`src/rtl/alu_issue_stage_if.sv`:
```
`default_nettype none
//------------------------------------------------------------------------------
// Module  : alu_issue_stage_if
// Brief   : Instruction, ALU and writeback signals of the ALU issue stage.
// Revision: 1.0
//------------------------------------------------------------------------------
interface alu_issue_stage_if #(
  parameter int WORD_SIZE     = 16,
  parameter int OPCODE_SIZE   = 4,
  parameter int REG_ADDR_SIZE = 3
);
  logic                     in_valid;
  logic                     in_ready;
  logic [OPCODE_SIZE-1:0]   in_opcode;
  logic [REG_ADDR_SIZE-1:0] in_rd;
  logic [REG_ADDR_SIZE-1:0] in_rs1;
  logic [REG_ADDR_SIZE-1:0] in_rs2;
  logic [WORD_SIZE-1:0]     in_rs1_data;
  logic [WORD_SIZE-1:0]     in_rs2_data;
  logic                     in_use_imm;
  logic [WORD_SIZE-1:0]     in_imm;
  logic [OPCODE_SIZE-1:0]   alu_opcode;
  logic [WORD_SIZE-1:0]     alu_input1;
  logic [WORD_SIZE-1:0]     alu_input2;
  logic                     alu_enable;
  logic [WORD_SIZE-1:0]     alu_out;
  logic                     wb_valid;
  logic                     wb_ready;
  logic [REG_ADDR_SIZE-1:0] wb_rd;
  logic [WORD_SIZE-1:0]     wb_data;

  // slave: the issue stage itself
  modport slave (
    input  in_valid, in_opcode, in_rd, in_rs1, in_rs2, in_rs1_data,
           in_rs2_data, in_use_imm, in_imm, alu_out, wb_ready,
    output in_ready, alu_opcode, alu_input1, alu_input2, alu_enable,
           wb_valid, wb_rd, wb_data
  );

  // master: decoder, ALU and register file around the stage
  modport master (
    output in_valid, in_opcode, in_rd, in_rs1, in_rs2, in_rs1_data,
           in_rs2_data, in_use_imm, in_imm, alu_out, wb_ready,
    input  in_ready, alu_opcode, alu_input1, alu_input2, alu_enable,
           wb_valid, wb_rd, wb_data
  );
endinterface
`default_nettype wire

```
`src/rtl/alu_issue_stage.sv`:
```
`default_nettype none
//------------------------------------------------------------------------------
// Module  : alu_issue_stage
// Brief   : Two-entry issue/writeback pipeline around a registered ALU with
//           S2 forwarding and S1 hazard stalls.
// Revision: 1.0
//------------------------------------------------------------------------------
module alu_issue_stage #(
  parameter int WORD_SIZE     = 16,
  parameter int OPCODE_SIZE   = 4,
  parameter int REG_ADDR_SIZE = 3
) (
  input  wire logic         clock,
  input  wire logic         reset_n,
  alu_issue_stage_if.slave  bus
);

  logic                     r_s1_valid;
  logic [REG_ADDR_SIZE-1:0] r_s1_rd;
  logic [OPCODE_SIZE-1:0]   r_opcode;
  logic [WORD_SIZE-1:0]     r_input1;
  logic [WORD_SIZE-1:0]     r_input2;
  logic                     r_s2_valid;
  logic [REG_ADDR_SIZE-1:0] r_wb_rd;

  logic                     w_adv1;
  logic                     w_adv2;
  logic                     w_hz1;
  logic                     w_accept;
  logic                     w_retire;
  logic [WORD_SIZE-1:0]     w_op1;
  logic [WORD_SIZE-1:0]     w_op2;

  assign w_adv2   = !r_s2_valid || bus.wb_ready;
  assign w_adv1   = r_s1_valid && w_adv2;
  assign w_retire = r_s2_valid && bus.wb_ready;

  // S1's result is not computed yet, so any match on it stalls instead of forwarding
  assign w_hz1 = r_s1_valid &&
                 ((bus.in_rs1 == r_s1_rd) ||
                  (!bus.in_use_imm && (bus.in_rs2 == r_s1_rd)));

  assign bus.in_ready = (!r_s1_valid || w_adv1) && !w_hz1;
  assign w_accept     = bus.in_valid && bus.in_ready;

  assign w_op1 = (r_s2_valid && (bus.in_rs1 == r_wb_rd)) ? bus.alu_out
                                                         : bus.in_rs1_data;
  assign w_op2 = bus.in_use_imm                              ? bus.in_imm  :
                 (r_s2_valid && (bus.in_rs2 == r_wb_rd))     ? bus.alu_out :
                                                               bus.in_rs2_data;

  always_ff @(posedge clock or negedge reset_n) begin
    if (!reset_n) begin
      r_s1_valid <= 1'b0;
      r_s1_rd    <= '0;
      r_opcode   <= '0;
      r_input1   <= '0;
      r_input2   <= '0;
      r_s2_valid <= 1'b0;
      r_wb_rd    <= '0;
    end else begin
      // ALU operands only move on accept so alu_out stays valid while disabled
      if (w_accept) begin
        r_s1_valid <= 1'b1;
        r_s1_rd    <= bus.in_rd;
        r_opcode   <= bus.in_opcode;
        r_input1   <= w_op1;
        r_input2   <= w_op2;
      end else if (w_adv1) begin
        r_s1_valid <= 1'b0;
      end

      if (w_adv1) begin
        r_s2_valid <= 1'b1;
        r_wb_rd    <= r_s1_rd;
      end else if (w_retire) begin
        r_s2_valid <= 1'b0;
      end
    end
  end

  assign bus.alu_enable = w_adv1;
  assign bus.alu_opcode = r_opcode;
  assign bus.alu_input1 = r_input1;
  assign bus.alu_input2 = r_input2;
  assign bus.wb_valid   = r_s2_valid;
  assign bus.wb_rd      = r_wb_rd;
  assign bus.wb_data    = bus.alu_out;

endmodule
`default_nettype wire

```
`src/flat_wrapper.sv`:
```
// flat-port wrapper written by rule: the top's interface ports become plain ports
module alu_issue_stage_flat 
#(
  parameter int WORD_SIZE     = 16,
  parameter int OPCODE_SIZE   = 4,
  parameter int REG_ADDR_SIZE = 3
)
  (clock, reset_n, bus_in_valid, bus_in_opcode, bus_in_rd, bus_in_rs1, bus_in_rs2, bus_in_rs1_data, bus_in_rs2_data, bus_in_use_imm, bus_in_imm, bus_alu_out, bus_wb_ready, bus_in_ready, bus_alu_opcode, bus_alu_input1, bus_alu_input2, bus_alu_enable, bus_wb_valid, bus_wb_rd, bus_wb_data);
  alu_issue_stage_if #(.WORD_SIZE(WORD_SIZE), .OPCODE_SIZE(OPCODE_SIZE), .REG_ADDR_SIZE(REG_ADDR_SIZE)) bus_i ();
  input  wire logic clock;
  input  wire logic reset_n;
  input wire logic [$bits(bus_i.in_valid)-1:0] bus_in_valid;
  input wire logic [$bits(bus_i.in_opcode)-1:0] bus_in_opcode;
  input wire logic [$bits(bus_i.in_rd)-1:0] bus_in_rd;
  input wire logic [$bits(bus_i.in_rs1)-1:0] bus_in_rs1;
  input wire logic [$bits(bus_i.in_rs2)-1:0] bus_in_rs2;
  input wire logic [$bits(bus_i.in_rs1_data)-1:0] bus_in_rs1_data;
  input wire logic [$bits(bus_i.in_rs2_data)-1:0] bus_in_rs2_data;
  input wire logic [$bits(bus_i.in_use_imm)-1:0] bus_in_use_imm;
  input wire logic [$bits(bus_i.in_imm)-1:0] bus_in_imm;
  input wire logic [$bits(bus_i.alu_out)-1:0] bus_alu_out;
  input wire logic [$bits(bus_i.wb_ready)-1:0] bus_wb_ready;
  output wire logic [$bits(bus_i.in_ready)-1:0] bus_in_ready;
  output wire logic [$bits(bus_i.alu_opcode)-1:0] bus_alu_opcode;
  output wire logic [$bits(bus_i.alu_input1)-1:0] bus_alu_input1;
  output wire logic [$bits(bus_i.alu_input2)-1:0] bus_alu_input2;
  output wire logic [$bits(bus_i.alu_enable)-1:0] bus_alu_enable;
  output wire logic [$bits(bus_i.wb_valid)-1:0] bus_wb_valid;
  output wire logic [$bits(bus_i.wb_rd)-1:0] bus_wb_rd;
  output wire logic [$bits(bus_i.wb_data)-1:0] bus_wb_data;
  assign bus_i.in_valid = bus_in_valid;
  assign bus_i.in_opcode = bus_in_opcode;
  assign bus_i.in_rd = bus_in_rd;
  assign bus_i.in_rs1 = bus_in_rs1;
  assign bus_i.in_rs2 = bus_in_rs2;
  assign bus_i.in_rs1_data = bus_in_rs1_data;
  assign bus_i.in_rs2_data = bus_in_rs2_data;
  assign bus_i.in_use_imm = bus_in_use_imm;
  assign bus_i.in_imm = bus_in_imm;
  assign bus_i.alu_out = bus_alu_out;
  assign bus_i.wb_ready = bus_wb_ready;
  assign bus_in_ready = bus_i.in_ready;
  assign bus_alu_opcode = bus_i.alu_opcode;
  assign bus_alu_input1 = bus_i.alu_input1;
  assign bus_alu_input2 = bus_i.alu_input2;
  assign bus_alu_enable = bus_i.alu_enable;
  assign bus_wb_valid = bus_i.wb_valid;
  assign bus_wb_rd = bus_i.wb_rd;
  assign bus_wb_data = bus_i.wb_data;
  alu_issue_stage #(.WORD_SIZE(WORD_SIZE), .OPCODE_SIZE(OPCODE_SIZE), .REG_ADDR_SIZE(REG_ADDR_SIZE)) u_core (.clock(clock), .reset_n(reset_n), .bus(bus_i));
endmodule
```
`config.mk`:
```
export PLATFORM = asap7
export DESIGN_NAME = alu_issue_stage_flat
export DESIGN_NICKNAME = d
export VERILOG_FILES = /design/src/rtl/alu_issue_stage_if.sv /design/src/rtl/alu_issue_stage.sv /design/src/flat_wrapper.sv
export SDC_FILE = /design/constraint.sdc
export NUM_CORES = 1
export LEC_CHECK = 0
export BUFFER_PORTS_ARGS = -buffer_cell BUFx3_ASAP7_75t_R
export CAP_MARGIN = 20
export CORE_ASPECT_RATIO = 1.75
export CORE_MARGIN = 1.5
export CORE_UTILIZATION = 47
export CORNER = BC
export DETAILED_ROUTE_END_ITERATION = 10
export PLACE_DENSITY = 0.91
export SLEW_MARGIN = 20
export SYNTH_ARGS = -nofsm -noshare
export SYNTH_HDL_FRONTEND = slang
export SYNTH_SLANG_ARGS = --single-unit
export TNS_END_PERCENT = 10
```
`constraint.sdc`:
```
# times in ps, capacitances in fF
create_clock -name clock -period 260 [get_ports clock]
set_input_delay 78 -clock clock [delete_from_list [all_inputs] [get_ports clock]]
set_output_delay 78 -clock clock [all_outputs]
set_load 10 [all_outputs]
```
==> results of run 1 <==
-- cells in the mapped netlist --
master | count | area (um^2)
AND2x2 | 2 | 0.175
AND3x1 | 33 | 2.89
AND4x1 | 9 | 0.919
AND4x2 | 1 | 0.117
AND5x2 | 1 | 0.292
AO21x1 | 20 | 1.75
AO21x2 | 3 | 0.306
AO31x2 | 32 | 7.46
BUFx2 | 35 | 2.55
BUFx3 | 8 | 0.700
BUFx4f | 2 | 0.233
BUFx6f | 5 | 0.729
DFFASRHQNx1 | 44 | 16.7
INVx1 | 44 | 1.92
INVx2 | 2 | 0.117
NAND2x1 | 1 | 0.0875
NOR2x1 | 1 | 0.0875
NOR2x2 | 1 | 0.146
OA21x2 | 35 | 3.57
OA31x2 | 16 | 3.50
OR2x2 | 1 | 0.0875
OR3x1 | 4 | 0.350
OR4x1 | 18 | 1.84
OR4x2 | 1 | 0.117
OR5x1 | 17 | 1.98
TIEHIx1 | 1 | 0.0437
XNOR2x2 | 12 | 1.92
XOR2x2 | 12 | 1.92
-- power by group through the flow --
stage	Clock (mW)	Combinational (mW)	Sequential [mW]
after global routing	0.166	1.49	0.497
after global placement	0	1.43	0.496
after CTS	0.161	1.46	0.492
after floorplan	0	1.17	0.489
final	0.159	1.46	0.491
after detailed placement	0	1.45	0.500
-- metal layers --
layer / up-vias / share of wire [%]
M7: - / 0
M6: 0 / 0
M5: 0 / 8.5
M4: 92 / 11
M3: 381 / 51
M2: 2338 / 30
M1: 1568 / -
-- cells in the final DEF, fill, tap and decap left out, types with 2 or more instances in the layout --
| cell | count |
|---|---|
| OR5x1 | 17 |
| DFFASRHQNx1 | 44 |
| AO31x2 | 32 |
| OA21x2 | 35 |
| BUFx6f | 3 |
| OA31x2 | 16 |
| AND2x2 | 2 |
| OR4x1 | 18 |
| INVx2 | 2 |
| AO21x2 | 3 |
| BUFx4 | 5 |
| INVx1 | 44 |
| TIEHIx1 | 44 |
| XOR2x2 | 12 |
| AND4x1 | 9 |
| OR3x1 | 4 |
| AND3x1 | 32 |
| AO21x1 | 20 |
| XNOR2x2 | 12 |
| BUFx3 | 159 |
-- registers in the layout, indices dropped and copies added, names as in the netlist --
signal / count
u_core.bus.alu_opcode: 4
u_core.bus.alu_input1: 16
u_core.r_s1_rd: 3
u_core.bus.wb_valid: 1
u_core.bus.wb_rd: 3
u_core.bus.alu_input2: 16
u_core.r_s1_valid: 1
-- cell type report --
cell class / count / area [um^2] / share of cell area (%)
Multi-Input combinational cell: 220 / 29.6 / 43.3
Sequential cell: 44 / 16.7 / 24.4
Timing Repair Buffer: 162 / 14.3 / 21.0
Tap cell: 102 / 2.97 / 4.34
Inverter: 46 / 2.04 / 2.98
Tie cell: 44 / 1.92 / 2.81
Clock buffer: 6 / 0.685 / 1.00
Clock inverter: 2 / 0.175 / 0.256
-- repair_timing --
action,4_1_cts,5_1_grt
gates resized for setup,2,0
setup buffers,1,0
setup endpoints to repair,1,1
pin swaps,2,0
-- cells by family (layout without fill, tap and decap cells) --
family / count (synthesis) / in the layout
AOI/OAI and AO/OA: 106 / 106
xor gates and xnor gates: 24 / 24
buffers and inverters: 96 / 216
DFF: 44 / 44
other: 1 / 44
and+or+nand+nor: 90 / 90
-- worst min path at each step --
stage	cells past startpoint	end	from
detailed placement	2	u_core.bus.alu_opcode[3]$_DFFE_PN0P_	u_core.bus.alu_opcode[3]$_DFFE_PN0P_
finish	1	u_core.bus.alu_input2[15]$_DFFE_PN0P_	reset_n
global route	1	u_core.bus.alu_input2[15]$_DFFE_PN0P_	reset_n
floorplan	2	u_core.r_s1_valid$_DFFE_PN0P_	u_core.bus.wb_valid$_DFFE_PN0P_
global placement	2	u_core.bus.alu_opcode[3]$_DFFE_PN0P_	u_core.bus.alu_opcode[3]$_DFFE_PN0P_
CTS	1	u_core.r_s1_rd[1]$_DFFE_PN0P_	reset_n
==> impl_metrics.tcl, run 1 <==
set metrics [dict create \
    status "complete, but fails checks" \
    violations "setup timing" \
    synth-adder-area-share_pct 0 \
    gr-usage-m3_pct 21.1 \
    ir_worst_vdd_uv 6350 \
    use_m4_pct 2.22 \
    insertion_delay_ps 44 \
    cts.hold.buffers_added 0 \
    core_area_um2 109 \
    die_h_um 17.0 \
    instances_no_fill 626 \
    ios 140 \
    clockBufferDepth 2 \
    pwr-share-comb_pct 69.1 \
    critPathCapture "bus_in_ready" \
    crit_slowest_cell "DFFASRHQNx1" \
    path_delay_family "simple AND/OR/NAND/NOR gates" \
    grt_start_max_net_pins 45 \
    ys_ff_latch 44 \
    num_antenna_cells 0 \
    wl_m4_um 166 \
    via_per_inst 7.00 \
    gp_congestion 0.543 \
    grt_use_m2_pct 18.8 \
    cts_made_buffers 5 \
    drtAntennaViolNets 0 \
    chipWidth_um 11.0 \
    whs_ps 46.6 \
    fin_crit_ps 278 \
    start_kind "flip-flop" \
    hold_path_class "in2async" \
    die_area_um2 187 \
    place_inst 617 \
    syn2layout_area_growth_pct 30.4 \
    crit_start "u_core.r_s1_rd[1]$_DFFE_PN0P_" \
    rr_endpoint "u_core.bus.alu_input2[13]$_DFFE_PN0P_" \
    internal_power_mw 1.10 \
    synth_compound_area_share_pct 31.6 \
    power_leakage_nw 36.7 \
    grt_pass1_vias 4206 \
    reg2regPathDepth 6 \
    crit_required_ps 182 \
    fmax_mhz 3600 \
    power_frac_seq_pct 23.3 \
    n_fill_cell 559 \
    drv_cap 0 \
    rsz0062_at_grt "yes" \
    clk_pin_slew_worst_paths_ps 21 \
    worst_ep_arrival_time_ps 200 \
    dr_total_vias 4379 \
    dp_slack_ps -11.4 \
    timing.final.hold_violations 0 \
    path_depth 4 \
    synthSimpleGateAreaFrac_pct 17.3 \
    syn_area_um2 52.5 \
    power.density_mw_per_mm2 30800 \
    crit_fanout 3 \
    reg2reg_setup_slack_ps 0.4 \
    tns_ps -17.9 \
    dpl.hpwl_um 1200 \
    drc_errors 0 \
    finalCritPeriodShare_pct 107 \
    num_rows 51 \
    m2_length_um 460 \
    seq_area_frac_synth_pct 31.8 \
    p_sw_share_pct 47.9 \
    place_area_um2 67.5 \
    max_stage_delay_ps 53 \
    totalWireLength_um 1530 \
    wl_m3_um 776 \
    drt_iter0_markers 143 \
    gr-usage-all-layers_pct 9.73 \
    final-setup-viol-count 1 \
    cts_tree "done" \
    cts_sinks 44 \
    fin_nets 605 \
    htreeDepth 2 \
    tightest_slew_ps 177 \
    crit_buf_inv 1 \
    busiest_layer "M3" \
    r2r_start "u_core.r_s1_rd[1]$_DFFE_PN0P_" \
    dr.pass1.iters 4 \
    path_class "reg2out" \
    post_synth_xor_area_fraction_pct 7.33 \
    clock-root-buffer "BUFx4" \
    switching_power_mw 1.01 \
    power_mw 2.11 \
    synth_cells 361 \
    start_util_pct 48.0 \
    crit_chain "XNOR2x2 -> OR5x1 -> AND3x4 -> BUFx6f" \
    utilization_pct 62.6 \
    synth.distinct_cells 28 \
    grt_pass1_wl_um 2280 \
    setup_ws_ps -17.9 \
    drive_gt1_share_pct 55.3 \
    critPathCaptureType "primary output" \
    port_buffers 139 \
    skew_ps 3.90 \
    post-route-cell-area_um2 68.5 \
    wire_per_inst_um 2.45 \
    slew_headroom_pct 44.7 \
    final_max_slew_viol_count 0 \
    syn_avg_cell_area_um2 0.145 \
    p_clk_share_pct 7.6 \
    yosysWarnings 1 \
    synth_comb_area_leader "compound AO/OA/AOI/OAI gates" \
    gr-total-overflow 0 \
]
Note: power is estimated with default switching activity, not from simulation.
==> run 2: changes to the inputs <==
PLACE_DENSITY = default   (was 0.91)
PLACE_DENSITY_LB_ADDON = 0.25   (was default)
==> impl_metrics.tcl, run 2 (synthesized netlist as in run 1, its figures left out) <==
set metrics [dict create \
    status "complete, but fails checks" \
    violations "setup timing" \
    critPathCaptureType "primary output" \
    cts_tree "done" \
    drv_cap 0 \
    drc_errors 0 \
    gr-usage-all-layers_pct 9.74 \
    utilization_pct 62.7 \
    tns_ps -17.8 \
    worst_ep_arrival_time_ps 200 \
    finalCritPeriodShare_pct 107 \
    mostFrequentLayoutCells "BUFx3, INVx1, DFFASRHQNx1, TIEHIx1, OA21x2" \
    start_kind "flip-flop" \
    drtAntennaViolNets 0 \
    reg2reg_setup_slack_ps 15 \
    clock-root-buffer "BUFx4" \
    ios 140 \
    wire_per_inst_um 2.44 \
    port_buffers 139 \
    syn2layout_area_growth_pct 30.4 \
    die_h_um 17.0 \
    insertion_delay_ps 44 \
    dr_total_vias 4349 \
    grt_pass1_vias 4178 \
    num_antenna_cells 0 \
    clk_pin_slew_worst_paths_ps 22 \
    slew_headroom_pct 42.8 \
    totalWireLength_um 1530 \
    drt_iter0_markers 100 \
    core_area_um2 109 \
    hold_path_class "in2async" \
    num_rows 51 \
    cts.hold.buffers_added 0 \
    grt_pass1_wl_um 2300 \
    fin_crit_ps 278 \
    skew_ps 2.90 \
    power_mw 2.10 \
    layout_commonest_cell "BUFx3" \
    grt_start_max_net_pins 45 \
    die_area_um2 187 \
    final_max_slew_viol_count 0 \
    place_inst 616 \
    fin_nets 606 \
    instances_no_fill 627 \
    dpl.hpwl_um 1170 \
    start_util_pct 48.0 \
    rsz0062_at_grt "yes" \
    path_class "reg2out" \
    power_leakage_nw 36.6 \
    tightest_slew_ps 183 \
    gp_congestion 0.567 \
    chipWidth_um 11.0 \
    fmax_mhz 3600 \
    crit_fanout 3 \
    dr.pass1.iters 3 \
    power.density_mw_per_mm2 30700 \
    cts_made_buffers 5 \
    place_area_um2 67.4 \
    setup_ws_ps -17.8 \
    crit_required_ps 182 \
    final-setup-viol-count 1 \
    clockBufferDepth 2 \
    ir_worst_vdd_uv 4560 \
    drive_gt1_share_pct 55.4 \
    timing.final.hold_violations 0 \
    post-route-cell-area_um2 68.5 \
    via_per_inst 6.94 \
    htreeDepth 2 \
    cts_sinks 44 \
    gr-total-overflow 0 \
]
## run 2: final timing paths
path,startpoint,end,depth (start not counted)
min in group clock,u_core.bus.alu_opcode[3]$_DFFE_PN0P_,u_core.bus.alu_opcode[3]$_DFFE_PN0P_,2
min reg2reg,u_core.bus.alu_opcode[3]$_DFFE_PN0P_,u_core.bus.alu_opcode[3]$_DFFE_PN0P_,2
max in group asynchronous,reset_n,u_core.bus.wb_rd[0]$_DFFE_PN0P_,1
max reg2reg,u_core.r_s1_rd[0]$_DFFE_PN0P_,u_core.bus.alu_input1[4]$_DFFE_PN0P_,5
max,u_core.r_s1_rd[0]$_DFFE_PN0P_,bus_in_ready,4
min,reset_n,u_core.bus.alu_input2[4]$_DFFE_PN0P_,1
## run 2: routing by layer
layer | up-vias | routed length (um) | part of all wire [%] | global-route usage, %
M1 | 1570 | - | - | -
M2 | 2373 | 482 | 31 | 18.7
M3 | 325 | 810 | 53 | 21.7
M4 | 81 | 142 | 9.3 | 2.81
M5 | 0 | 96 | 6.3 | 3.83
M6 | 0 | 0 | 0 | 0
M7 | - | 0 | 0 | 0
## run 2: final cells by class
class,count,area (um^2)
Fill cell,630,40.8
Multi-Input combinational cell,220,29.6
Sequential cell,44,16.7
Timing Repair Buffer,163,14.4
Tap cell,102,2.97
Inverter,46,2.04
Tie cell,44,1.92
Clock buffer,5,0.510
Clock inverter,3,0.277
## run 2: repair_timing
action                     4_1_cts  5_1_grt
setup endpoints to repair        1        1
setup buffers                    3        0
gates resized for setup          2        0
pin swaps                        3        0
## run 2: per-stage QoR
| stage | hold WS (ps) | setup WS (ps) |
|---|---|---|
| after floorplan | 52.6 | -10.4 |
| after global placement | 48.2 | -8.43 |
| after detailed placement | 48.8 | -8.99 |
| after CTS | 45.5 | -17.6 |
| after global routing | 44.7 | -21.2 |
| final | 43.5 | -17.8 |
## run 2: where the power goes
| part | internal, mW | switching (mW) |
|---|---|---|
| Clock | 0.0547 | 0.0989 |
| Combinational | 0.608 | 0.850 |
| Sequential | 0.425 | 0.0650 |
| Total | 1.09 | 1.01 |
## run 2: worst max-delay path: stages (launching register included)
cell	delay (ps)
DFFASRHQNx1	53
XNOR2x2	28
OR5x1	36
AND3x4	21
BUFx6f	16
==> run 3: changes to the inputs <==
PLACE_DENSITY_LB_ADDON = 0.05   (was 0.25)
==> impl_metrics.tcl, run 3 (synthesized netlist as in run 1, its figures left out) <==
set metrics [dict create \
    htreeDepth 2 \
    fin_nets 604 \
    final_max_slew_viol_count 0 \
    reg2reg_setup_slack_ps 22 \
    tns_ps -15.2 \
    finalCritPeriodShare_pct 106 \
    cts.hold.buffers_added 0 \
    insertion_delay_ps 42 \
    die_area_um2 187 \
    worst_ep_arrival_time_ps 197 \
    ir_worst_vdd_uv 5850 \
    port_buffers 139 \
    drv_cap 0 \
    setup_ws_ps -15.2 \
    tightest_slew_ps 166 \
    start_kind "flip-flop" \
    gr-usage-all-layers_pct 9.73 \
    totalWireLength_um 1510 \
    fin_crit_ps 275 \
    cts_made_buffers 5 \
    post-route-cell-area_um2 68.0 \
    cts_tree "done" \
    hold_path_class "in2async" \
    status "complete, but fails checks" \
    r2r_start "u_core.r_s1_rd[2]$_DFFE_PN0P_" \
    ios 140 \
    crit_slowest_cell "DFFASRHQNx1" \
    use_m4_pct 2.88 \
    clockBufferDepth 2 \
    violations "setup timing" \
    layout_commonest_cell "BUFx3" \
    grt_use_m2_pct 19.0 \
    num_antenna_cells 0 \
    chipWidth_um 11.0 \
    drive_gt1_share_pct 55.0 \
    max_stage_delay_ps 52 \
    power_mw 2.06 \
    dr_total_vias 4243 \
    drc_errors 0 \
    grt_pass1_vias 4073 \
    via_per_inst 6.82 \
    clock-root-buffer "BUFx4" \
    num_rows 51 \
    gp_congestion 0.559 \
    syn2layout_area_growth_pct 29.5 \
    grt_pass1_wl_um 2280 \
    drt_iter0_markers 102 \
    die_h_um 17.0 \
    gr-total-overflow 0 \
    final-setup-viol-count 1 \
    slew_headroom_pct 48.1 \
    grt_start_max_net_pins 45 \
    skew_ps 2.62 \
    m2_length_um 488 \
    critPathCaptureType "primary output" \
    rsz0062_at_grt "yes" \
    timing.final.hold_violations 0 \
    crit_fanout 3 \
    busiest_layer "M3" \
    power_leakage_nw 36.2 \
    dr.pass1.iters 6 \
    cts_sinks 44 \
    power.density_mw_per_mm2 30300 \
    wl_m3_um 787 \
    path_class "reg2out" \
    crit_start "u_core.r_s1_rd[2]$_DFFE_PN0P_" \
    drtAntennaViolNets 0 \
    dpl.hpwl_um 1170 \
    wire_per_inst_um 2.43 \
    crit_chain "XNOR2x2 -> OR5x1 -> AND3x4 -> BUFx6f" \
    core_area_um2 109 \
    gr-usage-m3_pct 21.5 \
    wl_m4_um 143 \
    place_area_um2 67.2 \
    crit_required_ps 182 \
    fmax_mhz 3630 \
    whs_ps 43.5 \
    mostFrequentLayoutCells "BUFx3, INVx1, DFFASRHQNx1, TIEHIx1, OA21x2" \
    start_util_pct 48.0 \
    clk_pin_slew_worst_paths_ps 19 \
]
## run 3: repair_timing
item / in CTS / in global routing
endpoints found under the hold margin: 0 / 0
setup buffers: 2 / 0
gates cloned: 0 / 0
resized for setup: 2 / 0
setup endpoints to repair: 1 / 1
pin swaps: 2 / 2
## run 3: worst paths after layout
check,cells after the start,to
setup / recovery,4,bus_in_ready
hold / removal,1,u_core.bus.alu_input1[11]$_DFFE_PN0P_
setup reg to reg,5,u_core.bus.alu_input1[14]$_DFFE_PN0P_
hold reg to reg,2,u_core.bus.alu_opcode[3]$_DFFE_PN0P_
max in group asynchronous,1,u_core.r_s1_valid$_DFFE_PN0P_
min in group clock,2,u_core.bus.alu_opcode[3]$_DFFE_PN0P_
## run 3: critical path, delay by kind of cell, from the launching register on
kind	cells	cell delay [ps]
xor gates and xnor gates	1	28
buffers and inverters	1	16
DFF	1	52
and+or+nand+nor	2	57
## run 3: routing by layer
layer	vias to the layer above	part of all wire [%]
M7	-	0
M4	83	9.5
M6	0	0
M2	2304	32
M5	0	6.0
M3	293	52
M1	1563	-
## run 3: final cells by class
type / instances / area, um^2
flip-flops and latches: 44 / 16.7
tie cells: 44 / 1.92
clock buffers: 5 / 0.510
inverters: 46 / 2.04
multi-input cells: 220 / 29.6
well taps: 102 / 2.97
repair buffers: 161 / 14.2
fillers: 634 / 41.3
## run 3: report_power, final
group	internal [mW]	leakage [nW]	total (mW)	switching, mW
clock	0.0466	0.381	0.124	0.0769
sequential	0.426	5.32	0.489	0.0630
combinational	0.603	30.5	1.45	0.845
## run 3: through the flow
step                setup WS (ps)  util, %  instances
floorplan                   -10.4        -        404
global placement            -8.64     61.5        615
detailed placement          -9.50     61.5        615
CTS                         -16.2     62.2        622
global route                -18.9     62.2        622
finish                      -15.2     62.2        622
